===== src/rtl/display_pkg.sv =====
// Shared definitions for the four-digit result display: digit codes,
// display register layout, control FSM states and the seven-segment table.
package display_pkg;

    localparam int DIGITS = 4;

    typedef logic [3:0] digit_t;

    localparam digit_t BLANK = 4'hA;
    localparam digit_t MINUS = 4'hB;
    localparam digit_t DASH  = 4'hC;

    // Index 0 is the units position (A4), index DIGITS-1 the thousands (A1).
    typedef digit_t [DIGITS-1:0] disp_t;

    typedef enum logic [1:0] {
        ST_IDLE,
        ST_CONV,
        ST_SHOW
    } state_t;

    // Active-low segment pattern ordered {a,b,c,d,e,f,g}.
    function automatic logic [6:0] seg_of(input digit_t code);
        logic [6:0] seg;
        case (code)
            4'd0:    seg = 7'b000_0001;
            4'd1:    seg = 7'b100_1111;
            4'd2:    seg = 7'b001_0010;
            4'd3:    seg = 7'b000_0110;
            4'd4:    seg = 7'b100_1100;
            4'd5:    seg = 7'b010_0100;
            4'd6:    seg = 7'b010_0000;
            4'd7:    seg = 7'b000_1111;
            4'd8:    seg = 7'b000_0000;
            4'd9:    seg = 7'b000_0100;
            MINUS:   seg = 7'b111_1110;
            DASH:    seg = 7'b111_1110;
            default: seg = 7'b111_1111;
        endcase
        return seg;
    endfunction

endpackage


===== src/rtl/bin2bcd_seq.sv =====
// Sequential double-dabble converter: one input bit per cycle, MSB first,
// 16 shift cycles followed by a one-cycle done pulse with the result held.
module bin2bcd_seq (
    input  logic        clk,
    input  logic        clrn,
    input  logic        start,
    input  logic [15:0] bin,
    output logic        busy,
    output logic        done,
    output logic [19:0] bcd
);

    logic [35:0] shreg;
    logic [4:0]  step;

    function automatic logic [19:0] add3(input logic [19:0] d);
        logic [19:0] r;
        r = d;
        for (int i = 0; i < 5; i++) begin
            if (d[4*i +: 4] >= 4'd5) r[4*i +: 4] = d[4*i +: 4] + 4'd3;
        end
        return r;
    endfunction

    // NOTE: sequential state uses non-blocking assignments so every register
    // samples the pre-edge values, independent of statement order.
    always_ff @(posedge clk or negedge clrn) begin
        if (!clrn) begin
            shreg <= '0;
            step  <= '0;
            busy  <= 1'b0;
            done  <= 1'b0;
        end else if (start && !busy) begin
            shreg <= {20'd0, bin};
            step  <= '0;
            busy  <= 1'b1;
            done  <= 1'b0;
        end else if (busy) begin
            if (step == 5'd16) begin
                busy <= 1'b0;
                done <= 1'b1;
            end else begin
                shreg <= {add3(shreg[35:16]), shreg[15:0]} << 1;
                step  <= step + 5'd1;
            end
        end else begin
            done <= 1'b0;
        end
    end

    assign bcd = shreg[35:16];

endmodule


===== src/rtl/result_display.sv =====
// Captures a signed ALU result, converts it to BCD and drives a multiplexed
// four-digit seven-segment display with sign, blanking and range-error dashes.
import display_pkg::*;

module result_display #(
    parameter int unsigned SCAN_DIV = 4
) (
    input  logic        clk,
    input  logic        clrn,
    input  logic        load,
    input  logic [15:0] value,
    output logic        busy,
    output logic        done,
    output logic        a,
    output logic        b,
    output logic        c,
    output logic        d,
    output logic        e,
    output logic        f,
    output logic        g,
    output logic        dp,
    output logic        A1,
    output logic        A2,
    output logic        A3,
    output logic        A4
);

    localparam logic [15:0] SCAN_LAST = 16'(SCAN_DIV - 1);

    state_t             state, next_state;
    logic               accept, show_load;
    logic               neg;
    disp_t              disp;
    logic [15:0]        magnitude;
    logic               conv_busy, conv_done;
    logic [19:0]        conv_bcd;
    logic [15:0]        scan_cnt;
    logic [1:0]         scan_pos;
    logic [DIGITS-1:0]  anode_q;
    logic [6:0]         seg_q;

    // A ten-thousands digit, or a thousands digit under a minus sign, does not fit.
    function automatic disp_t format_result(input logic [19:0] bcd, input logic is_neg);
        disp_t r;
        int    msd;
        r = {DIGITS{BLANK}};
        if (bcd[19:16] != 4'd0 || (is_neg && bcd[15:12] != 4'd0)) begin
            r = {DIGITS{DASH}};
        end else begin
            msd = 0;
            for (int i = 1; i < DIGITS; i++) begin
                if (bcd[4*i +: 4] != 4'd0) msd = i;
            end
            for (int i = 0; i < DIGITS; i++) begin
                if (i <= msd) r[i] = bcd[4*i +: 4];
                else if (is_neg && i == msd + 1) r[i] = MINUS;
            end
        end
        return r;
    endfunction

    assign magnitude = value[15] ? (~value + 16'd1) : value;

    always_ff @(posedge clk or negedge clrn) begin
        if (!clrn) state <= ST_IDLE;
        else       state <= next_state;
    end

    // NOTE: every signal assigned in a combinational block gets a default first,
    // so no path through the case leaves it unassigned and no latch is inferred.
    always_comb begin
        next_state = state;
        case (state)
            ST_IDLE: if (load) next_state = ST_CONV;
            ST_CONV: if (conv_done && !conv_busy) next_state = ST_SHOW;
            ST_SHOW: next_state = ST_IDLE;
            default: next_state = ST_IDLE;
        endcase
    end

    always_comb begin
        busy      = (state != ST_IDLE);
        done      = (state == ST_SHOW);
        accept    = (state == ST_IDLE) && load;
        show_load = (state == ST_CONV) && conv_done && !conv_busy;
    end

    bin2bcd_seq u_bin2bcd (
        .clk   (clk),
        .clrn  (clrn),
        .start (accept),
        .bin   (magnitude),
        .busy  (conv_busy),
        .done  (conv_done),
        .bcd   (conv_bcd)
    );

    // NOTE: the display register is reset, so the panel comes up blank instead
    // of showing whatever the flops powered up with.
    always_ff @(posedge clk or negedge clrn) begin
        if (!clrn) begin
            neg  <= 1'b0;
            disp <= {DIGITS{BLANK}};
        end else begin
            if (accept)    neg  <= value[15];
            if (show_load) disp <= format_result(conv_bcd, neg);
        end
    end

    // Anodes and segments share one register stage so they can never disagree.
    always_ff @(posedge clk or negedge clrn) begin
        if (!clrn) begin
            scan_cnt <= '0;
            scan_pos <= '0;
            anode_q  <= '1;
            seg_q    <= '1;
        end else begin
            anode_q <= ~(DIGITS'(1) << scan_pos);
            seg_q   <= seg_of(disp[scan_pos]);
            if (scan_cnt == SCAN_LAST) begin
                scan_cnt <= '0;
                scan_pos <= scan_pos + 2'd1;
            end else begin
                scan_cnt <= scan_cnt + 16'd1;
            end
        end
    end

    assign {a, b, c, d, e, f, g} = seg_q;
    assign dp = 1'b1;
    assign A1 = anode_q[3];
    assign A2 = anode_q[2];
    assign A3 = anode_q[1];
    assign A4 = anode_q[0];

endmodule

===== config.mk =====
export PLATFORM = asap7
export DESIGN_NAME = result_display
export DESIGN_NICKNAME = d
export VERILOG_FILES = /design/src/rtl/display_pkg.sv /design/src/rtl/bin2bcd_seq.sv /design/src/rtl/result_display.sv
export SDC_FILE = /design/constraint.sdc
export NUM_CORES = 1
export LEC_CHECK = 0
export ABC_AREA = 0
export BUFFER_PORTS_ARGS = -buffer_cell BUFx2_ASAP7_75t_R
export CORE_MARGIN = 2
export CORE_UTILIZATION = 50
export CORNER = BC
export DETAILED_ROUTE_END_ITERATION = 10
export GPL_TIMING_DRIVEN = 1
export PLACE_DENSITY = 0.69
export SLEW_MARGIN = 20
export SYNTH_ARGS = -nofsm -noshare
export SYNTH_HDL_FRONTEND = slang
export SYNTH_HIERARCHICAL = 1
export SYNTH_MINIMUM_KEEP_SIZE = 0
export SYNTH_SLANG_ARGS = --single-unit

===== constraint.sdc =====
# times in ps, capacitances in fF
create_clock -name clk -period 280 [get_ports clk]
set_input_delay 28 -clock clk [delete_from_list [all_inputs] [get_ports clk]]
set_output_delay 28 -clock clk [all_outputs]
set_load 1 [all_outputs]

==> flow_results.org, run 1 <==
** Finish
- Multi-input gate area :: between 30 and 40 µm²
- Antenna Cells :: 0
- Share of post-route cells with drive strength above 1 :: 0.273
- Compared with the post-synthesis result, the final layout area differs by 12.0%.
- Area taken by flip-flops and latches :: between 30 and 40 µm²
- The net count of the finished layout is 645.
- The layout has approximately 740 filler cells.

** GRT
- The total overflow left after global routing is 0.
- Wire length of the first global-routing pass :: 2120 µm
- GRT Overall Usage :: 0.0602
- The via count of the first global-routing pass was approximately 4600.
- Entering global routing, the biggest net connects 45 pins.

** Die
- Area of the die :: roughly 260 µm²
- Total I/O pin count :: 33
- In this run the core area contains 44 standard-cell rows.
- In this run the vertical extent of the chip is ~16 µm.
- Core area :: ~140 µm²
- The die is between 15 and 20 µm wide.
- Initial cell density of the core :: 0.515

** STA
- Worst rel slew slack :: 0.476
- For the pin with the worst max-slew slack, the measured transition is approximately 170 ps.
- Setup repair after global routing left no endpoint under its margin.
- Dividing the final minimum period by the clock period gives 0.871.
- Setup TNS :: 0 ps
- Number of failing setup endpoints in the final timing report :: 0
- The final-report hold violation count was 0.
- For this run, the top clock speed supported by timing is 4.10 GHz.
- Between clock sinks in the finished design, the worst skew comes to between 2 and 3 ps.
- Count of final max-slew check failures :: 0
- Counting I/O delays and the setup requirement, the final critical path takes approximately 240 ps.
- Worst hold margin :: slightly below 8 ps

** Logic synthesis
- Of all flip-flops after synthesis, the portion carrying an async set or reset was 1.00.
- Number of distinct library cells after synthesis :: 36
- Area share of the largest cell type after synthesis :: 0.468
- The cell count after synthesis came out at 520.
- Flop and latch count out of synthesis :: 91
- Sequential element share of the synthesized area :: 0.468
- For this run, the leading register cell type out of synthesis is DFFASRHQNx1.
- Most instantiated cells after synthesis :: 91 x DFFASRHQNx1, 88 x INVx1, 43 x AO21x1
- Library cell with the largest summed area after synthesis :: DFFASRHQNx1
- Each instance of the synthesized netlist takes up on average between 0.1 and 0.15 µm².
- Yosys Warn Count :: 33
- Mapped cell area :: ~74 µm²
- Largest cells by area after synthesis :: DFFASRHQNx1 47%, INVx1 5.2%, AO21x1 5.1%
- Most frequently used cell type in the post-synthesis netlist :: DFFASRHQNx1

** Power and ir drop
- Leak pwr :: 41.2 nW
- IR analysis of the VDD net gives a maximum drop of roughly 5.8 mV.
- Power density over the cells :: between 20000 and 25000 nW/µm²

** Drt
- Final routed DRC violation total :: 0
- Wirelength, routed :: about 1300 µm
- Total M3 wirelength after detailed routing :: between 600 and 700 µm
- Length of routed wiring on M2 :: a little under 500 µm
- The routed layout has slightly below 5000 vias.
- Highest routed layer :: M5
- Using the TritonRoute via totals, the vias-per-cell ratio works out to 6.84.
- The count of nets left with antenna violations once routing finished came out at 0.
- After the first detailed-routing iteration, the DRC count stood at 140.
- Dividing the detail-routed wire length by the instance count gives about 1.8 µm.
- Count of TritonRoute iterations in the first routing pass :: 4
- The routed design uses about 110 µm of M4 wire.

** Run
- Across the run, the number of max-cap violations was 0.

** Setup path
- For the worst setup path, the data required time is around 320 ps.
- Worst setup SP type :: flip-flop
- In this run the critical register-to-register path is launched from scan_cnt[2].
- Worst EP arrival :: 282 ps
- In this run the register-to-register setup slack is 36 ps.
- CP Class :: reg2reg
- STA classifies the critical path endpoint as a flip-flop.
- Largest fanout on the critical path :: 5
- The number of cells on the worst reg-to-reg path is 5.
- R2R Path End :: scan_cnt[15]

** Clock tree
- TritonCTS built the clock tree.
- The H-tree was split into 3 levels.
- Clock transition at path regs :: between 20 and 25 ps
- Clock buffers created by TritonCTS :: 9
- Number of clock sinks :: a little over 90
- Source-to-sink clock delay at the later pin of the worst-skew pair :: 49 ps
- Buffers from clock root to sink, at most :: 2
- The cell sitting at the root of the clock tree is a BUFx4.

** Run status
- The run finished with clean final reports.

** Hold path
- Hold/Removal Path Class :: in2async

** Place
- DPL Wire Length :: roughly 940 µm
- At the end of routability-driven placement, the weighted congestion stood at roughly 0.53.
- Total of buffers placed on input and output ports :: 31
metal layers:
metal,track usage,up-vias
M7,0,-
M6,0,0
M5,0.0175,0
M4,0.0196,28
M3,0.122,245
M2,0.133,2764
M1,-,1878
cells in the final DEF, fill, tap and decap left out, types with 2 or more instances in the layout:
cell         instances
AND2x2              14
AND3x1              15
AND4x1               8
AND5x1               2
AO21x1              43
AO21x2              10
AO22x1               8
AO32x1              27
AOI21x1              4
BUFx12               2
BUFx2               33
BUFx3                9
BUFx4                9
DFFASRHQNx1         91
INVx1               88
INVx3                2
INVx5                2
NAND2x1             35
NOR2x1               8
OA211x2             18
OA21x2              17
OA22x2               3
OAI21x1              9
OAI22x1              2
OR2x2               10
OR3x1               11
OR3x2                2
OR3x4                3
OR4x1               12
OR5x1                3
TIEHIx1             92
XNOR2x2             16
XOR2x2              15
registers in the layout, indices dropped and copies added, names as in the netlist:
signal / cells
u_bin2bcd/done: 1
neg: 1
seg_q: 7
scan_cnt: 16
state: 2
u_bin2bcd/busy: 1
disp: 16
u_bin2bcd/step: 5
u_bin2bcd/shreg: 36
anode_q: 4
scan_pos: 2
critical path, stage by stage, from the launching register on:
cell and delay (ps):
DFFASRHQNx1 53, OR5x1 45, OR5x2 50, OR3x2 32, OR3x2 27, XOR2x2 24
where the power goes:
group | leakage (nW) | internal [W] | switching, W
Clock | 1.57 | 0.000151 | 0.000174
Combinational | 29.8 | 0.000442 | 0.000426
Sequential | 9.77 | 0.000594 | 0.000126
Total | 41.2 | 0.00119 | 0.000725
cells by family (layout without fill, tap and decap cells):
group,count (synthesis),in the layout,synth area share
xor+xnor,31,31,0.0675
compound gates,143,143,0.210
other cells,2,92,0.00119
flops,91,91,0.468
buf+inv,127,148,0.0934
simple gates,126,126,0.160
metrics by stage:
| step | util | worst slack (ps) | total power (W) | std cells | instance area (µm²) |
|---|---|---|---|---|---|
| CTS | 0.577 | 37.4 | 0.00191 | 719 | 82.5 |
| global route | 0.577 | 31.7 | 0.00198 | 719 | 82.5 |
| floorplan | - | 36.1 | 0.00153 | 610 | 77.6 |
| global placement | 0.562 | 40.4 | 0.00158 | 701 | 80.4 |
| finish | 0.577 | 36.1 | 0.00191 | 719 | 82.5 |
| detailed placement | 0.562 | 38.6 | 0.00160 | 701 | 80.4 |
worst max path at each step:
stage                      startpoint           end  slack (ps)  depth (start not counted)
after global placement    scan_cnt[2]  scan_cnt[15]          40                          5
after CTS                 scan_cnt[2]  scan_cnt[15]          37                          5
after detailed placement  scan_cnt[2]  scan_cnt[15]          39                          5
final                     scan_cnt[2]  scan_cnt[15]          36                          5
after global routing      scan_cnt[2]  scan_cnt[15]          32                          5
after floorplan           scan_cnt[0]  scan_cnt[15]          36                          5
repair_timing:
| action | 4_1_cts | 5_1_grt |
|---|---|---|
| hold endpoints to repair | 2 | 0 |
| gates resized for setup | 0 | 0 |
| endpoints found under the setup margin | 0 | 0 |
| setup buffers | 0 | 0 |
| hold buffers | 2 | 0 |
area by class of cell:
cell class / count / share of cell area
flip-flops and latches: 91 / 0.418
multi-input cells: 300 / 0.390
tie cells: 92 / 0.0488
inverters: 89 / 0.0476
repair buffers: 43 / 0.0405
well taps: 88 / 0.0311
clock buffers: 12 / 0.0189
clock inverters: 4 / 0.00442
No activity file was read; power rests on OpenSTA's default activity.
==> run 2: changes to the inputs <==
--- a/config.mk
+++ b/config.mk
@@ -13,6 +13,7 @@
 export DETAILED_ROUTE_END_ITERATION = 10
 export GPL_TIMING_DRIVEN = 1
 export PLACE_DENSITY = 0.69
+export RECOVER_POWER = 50
 export SLEW_MARGIN = 20
 export SYNTH_ARGS = -nofsm -noshare
 export SYNTH_HDL_FRONTEND = slang
==> run 2 against run 1 <==
  * Hold slack got worse by 0.59 ps
  * Clock power is essentially flat
  * Register-to-register slack is essentially flat
  * Final cell count unchanged
  * Sequential power barely moved
  * Clock-buffer cell count unchanged
  * Critical path type unchanged
==> flow_results.org, run 2 (synthesis gave the netlist of run 1 again) <==
** Setup path
- The top fanout value on the critical path came to 5 (unchanged).
- Worst setup SP type :: flip-flop
- The register-to-register path setup slack is 36 ps (about the same).
- The worst register-to-register path ends at scan_cnt[15].
- Required time of the critical path :: 318 ps (about the same)
- The worst setup path is captured at a flip-flop.
- The worst setup path is of the reg2reg kind.
- Number of cells traversed by the worst register-to-register path :: 5 (unchanged)
- Worst EP arrival :: 282 ps (about the same)
- Reg2reg start :: scan_cnt[2]

** Finish
- The final antenna diode count came to 0 (unchanged).
- The top cell types in the final layout, fill and taps aside, are 92 x TIEHIx1, 91 x DFFASRHQNx1, 88 x INVx1.
- Largest registers :: u_bin2bcd/shreg: 36 flops, disp: 16 flops, scan_cnt: 16 flops
- The number of standard cells in the layout, taps in and fillers out came to 719 (unchanged).
- Area of all placed cells without fillers :: 82.4 µm² (-0.12%)
- The ratio of cells with drive above 1 in the final layout is 0.273 (unchanged).
- Max reg flops :: 36 (unchanged)
- Register name with the most flops :: u_bin2bcd/shreg
- Leaving out fill and tap cells, the most frequent cell in the layout is TIEHIx1.
- The number of nets at the end of the flow is 645 (unchanged).
- Area Overhead vs Synth :: 11.8%
- Final core occ :: 0.576 (-0.000713)

** Power and ir drop
- The clock share of power is 0.170 (about the same).
- The power per cell area is 23200 nW/µm² (+0.11%).
- The maximum vdd drop is 5.84 mV (about the same).
- The fraction of power consumed by sequential logic was 0.376 (about the same).
- The share of power burned in combinational logic was 0.454 (about the same).
- Int Pwr :: 0.00119 W (about the same)
- Net switching power :: 0.000725 W (about the same)
- The total design power is 0.00191 W (about the same).
- Switching part of the total power :: 0.379 (about the same)
- The leakage power is 41.0 nW (-0.35%).

** Clock tree
- The clock sink count was 91 (unchanged).
- Clock transition at path regs :: 21 ps (about the same)
- CTS tree :: done
- The maximum number of buffers from clock root to sink came to 2 (unchanged).
- The number of setup buffers added after CTS came to 0 (unchanged).
- The clock latency on the worst-skew pair is 49 ps (about the same).
- Root cell of the clock tree :: BUFx4
- The post-cts hold buffer count was 2 (unchanged).
- Clock buffers created by TritonCTS :: 9 (unchanged)
- The deepest level of the CTS H-tree came to 3 (unchanged).
- Post-cts gate resize count :: 0 (unchanged)

** STA
- Count of final max-slew check failures :: 0 (unchanged)
- Worst slew pin tran :: 165 ps (-3.09 ps)
- The maximum frequency from static timing analysis was 4.10 GHz (about the same).
- The number of failing setup endpoints in the final timing report came to 0 (unchanged).
- The final period utilization came to 0.871 (about the same).
- Setup repair after global routing missed its margin :: false
- The final-report hold violation count was 0 (unchanged).
- The setup clock skew after layout came to 3.00 ps (unchanged).
- Minimum period implied by the final worst setup slack :: 244 ps (-0.00120 ps)
- The sum of negative setup slack was 0 ps (unchanged).
- Worst rel slew slack :: 0.486 (+0.00965)

** Die
- Area of the die :: 260 µm² (unchanged)
- The number of core rows came to 44 (unchanged).
- Core area :: 143 µm² (unchanged)
- The floorplan die height came to 16.1 µm (unchanged).
- The horizontal extent of the die came to 16.1 µm (unchanged).
- Total I/O pin count :: 33 (unchanged)
- Initial cell density of the core :: 0.515 (unchanged)

** GRT
- Via count of the first global-routing pass :: 4559 (unchanged)
- The total congestion overflow came to 0 (unchanged).
- The total routing resource utilization after global routing was 0.0602 (unchanged).
- The first-pass GRT wire length is 2120 µm (unchanged).
- The pin count of the biggest net entering global routing is 45 (unchanged).

** Drt
- Number of routed nets with antenna violations :: 0 (unchanged)
- Total number of vias :: 4918 (+0.061%)
- Wirelength, routed :: 1280 µm (+0.16%)
- The number of DRC violations after detailed-routing iteration 0 came to 143 (+2.1%).
- Vias per Instance :: 6.84 (about the same)
- The number of iterations in the first detailed-routing pass came to 4 (unchanged).
- Routed wirelength normalized by instance count :: 1.78 µm (+0.16%)
- Final routed DRC violation total :: 0 (unchanged)

** Place
- Instance count after placement with tap cells included :: 701 (unchanged)
- Post-Place Cell Area :: 80.4 µm² (unchanged)
- Total of buffers placed on input and output ports :: 31 (unchanged)
- DPL Wire Length :: 944 µm (unchanged)
- Weighted congestion at the end of routability-driven global placement :: 0.532 (unchanged)

** Run status
- The run finished with clean final reports.

** Run
- MaxCap Viol Count :: 0 (unchanged)

** Hold path
- In this run the worst hold path is classified as in2async.
==> run 2: cell type report <==
cell class	instances	area (µm²)
Fill cell	736	60.7
Tap cell	88	2.57
Clock buffer	12	1.56
Multi-Input combinational cell	300	32.2
Clock inverter	4	0.365
Timing Repair Buffer	43	3.24
Sequential cell	91	34.5
Inverter	89	3.92
Tie cell	92	4.02
==> run 2: power by group through the flow <==
stage               Clock (W)  Combinational (W)  Sequential (W)
floorplan                   0           0.000815        0.000716
global placement            0           0.000852        0.000729
detailed placement          0           0.000864        0.000731
CTS                  0.000329           0.000866        0.000719
global route         0.000343           0.000909        0.000730
finish               0.000325           0.000868        0.000720
==> run 2: critical path: stages (launching register included) <==
cell         delay [ps]
DFFASRHQNx1          53
OR5x1                45
OR5x2                50
OR3x2                32
OR3x2                27
XOR2x2               24
==> run 2: per-stage QoR <==
step / setup WS, ps / hold slack, ps
floorplan: 36.1 / 2.21
global placement: 40.4 / 38.9
detailed placement: 38.6 / 39.2
CTS: 37.4 / 8.38
global route: 31.7 / 8.44
finish: 36.1 / 7.30
==> run 2: worst max-delay path by stage <==
| stage | start | slack [ps] | depth (start not counted) | end |
|---|---|---|---|---|
| detailed placement | scan_cnt[2] | 39 | 5 | scan_cnt[15] |
| CTS | scan_cnt[2] | 37 | 5 | scan_cnt[15] |
| global route | scan_cnt[2] | 32 | 5 | scan_cnt[15] |
| floorplan | scan_cnt[0] | 36 | 5 | scan_cnt[15] |
| finish | scan_cnt[2] | 36 | 5 | scan_cnt[15] |
| global placement | scan_cnt[2] | 40 | 5 | scan_cnt[15] |
==> run 2: per-layer routing <==
layer	routed length (µm)	vias to the layer above	track usage
M1	-	1878	-
M2	492	2767	0.133
M3	652	245	0.122
M4	112	28	0.0196
M5	25	0	0.0175
M6	0	0	0
M7	0	-	0
==> run 3: changes to the inputs <==
--- a/config.mk
+++ b/config.mk
@@ -5,14 +5,14 @@
 export SDC_FILE = /design/constraint.sdc
 export NUM_CORES = 1
 export LEC_CHECK = 0
-export ABC_AREA = 0
+export ABC_AREA = 1
 export BUFFER_PORTS_ARGS = -buffer_cell BUFx2_ASAP7_75t_R
 export CORE_MARGIN = 2
 export CORE_UTILIZATION = 50
 export CORNER = BC
 export DETAILED_ROUTE_END_ITERATION = 10
 export GPL_TIMING_DRIVEN = 1
-export PLACE_DENSITY = 0.69
+export PLACE_DENSITY = 0.68
 export RECOVER_POWER = 50
 export SLEW_MARGIN = 20
 export SYNTH_ARGS = -nofsm -noshare
==> run 3 against run 2 <==
  * Critical path depth up 3
  * First-iteration DRC count shrank 36%
  * Synthesized cell count up 24%
  * Via count up 5.9%
  * Wire length rose by 4.0%
  * Register-to-register slack better by 25 ps
  * Die area up 13%
  * Sequential share of layout area decreased by 5.3 points
  * Clock power decreased by 9.5%
  * Core utilization decreased by 1.9 points
  * Critical endpoint is now seg_q[3]
  * Design area increased by 14%
  * Critical path type unchanged
  * Hold slack lost 1.2 ps
==> flow_results.org, run 3 <==
** STA
- The number of failing setup endpoints in the final timing report came to 0 (unchanged).
- The count of final max-slew check failures came to 0 (unchanged).
- The final period utilization is 0.781 (-0.0894).
- The final-report hold violation count is 0 (unchanged).
- The relative max-transition margin came to 0.546 (+0.0604).
- Fmax :: 4.57 GHz (+11%)
- The setup clock skew after layout came to 3.30 ps (+0.304 ps).
- Setup TNS :: 0 ps (unchanged)
- Setup repair after global routing left no endpoint under its margin.
- Worst slew pin tran :: 145 ps (-19.3 ps)
- Minimum period implied by the final worst setup slack :: 219 ps (-25.0 ps)

** Finish
- Largest registers :: u_bin2bcd/shreg: 36 flops, disp: 16 flops, scan_cnt: 16 flops
- The final antenna diode count is 0 (unchanged).
- Relative to the synthesized area, the layout overhead comes to 8.91%.
- In the layout the commonest cells are 97 x INVx1, 92 x TIEHIx1, 91 x NAND2x1, 91 x DFFASRHQNx1, 63 x NOR2x1.
- # fillers :: 947 (+29%)
- Final core occ :: 0.556 (-0.0194)
- Most common cell after layout, fill and taps aside :: INVx1
- The number of nets at the end of the flow was 765 (+19%).
- The area of all placed cells without fillers came to 94.2 µm² (+14%).
- The number of flip-flops in the largest register is 36 (unchanged).
- The ratio of cells with drive above 1 in the final layout was 0.230 (-0.0422).
- Register name with the most flops :: u_bin2bcd/shreg

** Clock tree
- Root cell of the clock tree :: BUFx4
- The maximum number of buffers from clock root to sink was 2 (unchanged).
- Count of hold buffers inserted by post-cts repair :: 2 (unchanged)
- Clock buffers created by TritonCTS :: 9 (unchanged)
- CTS tree :: done
- Clock transition at path regs :: 20 ps (about the same)
- The clock sink count was 91 (unchanged).
- Source-to-sink clock delay at the later pin of the worst-skew pair :: 49 ps (about the same)
- The number of setup buffers added after CTS came to 0 (unchanged).
- Post-cts gate resize count :: 0 (unchanged)
- The deepest level of the CTS H-tree was 3 (unchanged).

** Logic synthesis
- Gate count after technology mapping :: 644 (+24%)
- Avg Synthesized Cell Area :: 0.134 µm² (-5.2%)
- Library cell with the largest summed area after synthesis :: DFFASRHQNx1
- Post-synth top flop :: DFFASRHQNx1
- The count of distinct cell types in the synthesized netlist was 38 (+5.6%).
- The share of flip-flops with an asynchronous set or reset came to 1.00 (unchanged).
- Largest cells by area after synthesis :: DFFASRHQNx1 40%, NAND2x1 9.2%, NOR2x1 6.4%
- The post-synthesis sequential area ratio was 0.399 (-0.0695).
- Mapped cell area :: 86.5 µm² (+17%)
- The number of synthesized register bits came to 91 (unchanged).
- Most frequently used cell type in the post-synthesis netlist :: INVx1
- The commonest cells after synthesis are 97 x INVx1, 91 x DFFASRHQNx1, 91 x NAND2x1.
- Yosys Warn Count :: 33 (unchanged)
- Area share of the largest cell type after synthesis :: 0.399 (-0.0695)

** Power and ir drop
- Peak ir drop on the vdd network :: 7.77 mV (+33%)
- The power per cell area was 23900 nW/µm² (+2.9%).
- Leak pwr :: 49.1 nW (+20%)
- The total design power was 0.00225 W (+18%).

** Setup path
- The arrival time of the worst setup path is 255 ps (-27 ps).
- The top fanout value on the critical path came to 8 (+3).
- Required time of the critical path :: 316 ps (-2 ps)
- Number of cells traversed by the worst register-to-register path :: 8 (+3)
- STA classifies the critical path endpoint as a flip-flop.
- Reg2reg start :: scan_pos[1]
- The endpoint identified for the worst register-to-register timing path is seg_q[3].
- The worst setup path is of the reg2reg kind.
- The worst setup path is launched from a flip-flop.
- Flop2flop setup slack :: 61 ps (+25 ps)

** Drt
- The mean number of vias per cell came to 6.15 (-10%).
- Final routed DRC violation total :: 0 (unchanged)
- Number of routed nets with antenna violations :: 0 (unchanged)
- The number of iterations in the first detailed-routing pass is 4 (unchanged).
- The total wire length is 1330 µm (+4.0%).
- The number of DRC violations after detailed-routing iteration 0 came to 92 (-36%).
- The via total after detailed routing is 5209 (+5.9%).
- Routed wirelength normalized by instance count :: 1.57 µm (-12%)

** Hold path
- Hold path endpoint :: u_bin2bcd/shreg[0]
- Hold Startpoint :: value[0]
- The min-delay analysis places its worst path in the category in2reg.
- The worst hold path was traced through 4 stages.

** GRT
- Via count of the first global-routing pass :: 5039 (+11%)
- The total routing resource utilization after global routing was 0.0576 (-0.00267).
- Maximum number of pins on one net before global-route repair :: 36 (-20%)
- The first-pass GRT wire length was 2310 µm (+9.1%).
- The total congestion overflow is 0 (unchanged).

** Place
- DPL Wire Length :: 1050 µm (+11%)
- Weighted congestion at the end of routability-driven global placement :: 0.552 (+3.8%)
- Total of buffers placed on input and output ports :: 31 (unchanged)
- Post-Place Cell Area :: 92.4 µm² (+15%)

** Run status
- Outcome :: finished clean

** Die
- Total I/O pin count :: 33 (unchanged)
- Die Span Y :: 17.2 µm (+6.3%)
- The horizontal extent of the die came to 17.2 µm (+6.3%).
- Area of the die :: 294 µm² (+13%)
- Core area :: 169 µm² (+18%)
- Count of standard-cell rows :: 48 (+9.1%)
- The starting utilization of the core area was 0.511 (-0.00413).

** Run
- The max-capacitance violation count was 0 (unchanged).
run 3: cell count changes after synthesis, moves of 11 or more:
cell,delta
OR4x1,-11
AO32x1,-27
XOR2x2,+15
OAI21x1,+20
NAND2x1,+56
XNOR2x2,-11
AOI21x1,+14
NOR2x1,+55
OA211x2,-18
NAND2x2,+25
run 3: metrics by stage:
stage | hold WS [ps] | std cells | setup WS (ps)
after floorplan | 2.21 | 734 | 58.9
after global placement | 36.8 | 829 | 66.1
after detailed placement | 38.0 | 829 | 64.4
after CTS | 3.74 | 847 | 59.9
after global routing | 2.94 | 847 | 52.7
final | 6.06 | 847 | 61.2
run 3: kinds of logic (layout without fill, tap and decap cells):
| logic type | after synthesis | count (layout) | share of synthesized area |
|---|---|---|---|
| compound gates | 118 | 118 | 0.148 |
| xor+xnor | 36 | 36 | 0.0669 |
| buf+inv | 151 | 168 | 0.108 |
| flops | 91 | 91 | 0.399 |
| other cells | 2 | 92 | 0.00101 |
| simple gates | 246 | 246 | 0.278 |
run 3: report_power, final:
part	internal, W	switching, W
clock	0.000121	0.000174
sequential	0.000608	0.000152
combinational	0.000502	0.000695
total	0.00123	0.00102
run 3: layout make-up:
type                    count  area [µm²]  share of cell area
clock buffers              11        1.27              0.0135
clock inverters             5       0.437             0.00464
inverters                 107        5.06              0.0537
multi-input cells         400        42.6               0.452
flip-flops and latches     91        34.5               0.366
well taps                  96        2.80              0.0297
tie cells                  92        4.02              0.0427
repair buffers             45        3.51              0.0373
run 3: worst max-delay path, cell delays in order (launching register included):
cell         delay [ps]
DFFASRHQNx1          82
INVx5                27
NAND2x2              12
OA22x2               23
NAND2x2              15
INVx2                14
NOR2x2               12
INVx2                 8
NAND2x1              10
run 3: layer usage:
metal | vias up | routed length [µm] | GRT usage
M7 | - | 0 | 0
M4 | 28 | 83 | 0.0166
M6 | 0 | 0 | 0
M2 | 2938 | 550 | 0.129
M5 | 0 | 33 | 0.0178
M3 | 163 | 666 | 0.116
M1 | 2080 | - | -
run 3: worst max path at each step:
stage                               endpoint         from  slack, ps
after floorplan           u_bin2bcd/shreg[7]     state[1]         59
after global placement              seg_q[3]  scan_pos[1]         66
after detailed placement            seg_q[3]  scan_pos[1]         64
after CTS                           seg_q[3]  scan_pos[1]         60
after global routing                seg_q[3]  scan_pos[1]         53
final                               seg_q[3]  scan_pos[1]         61
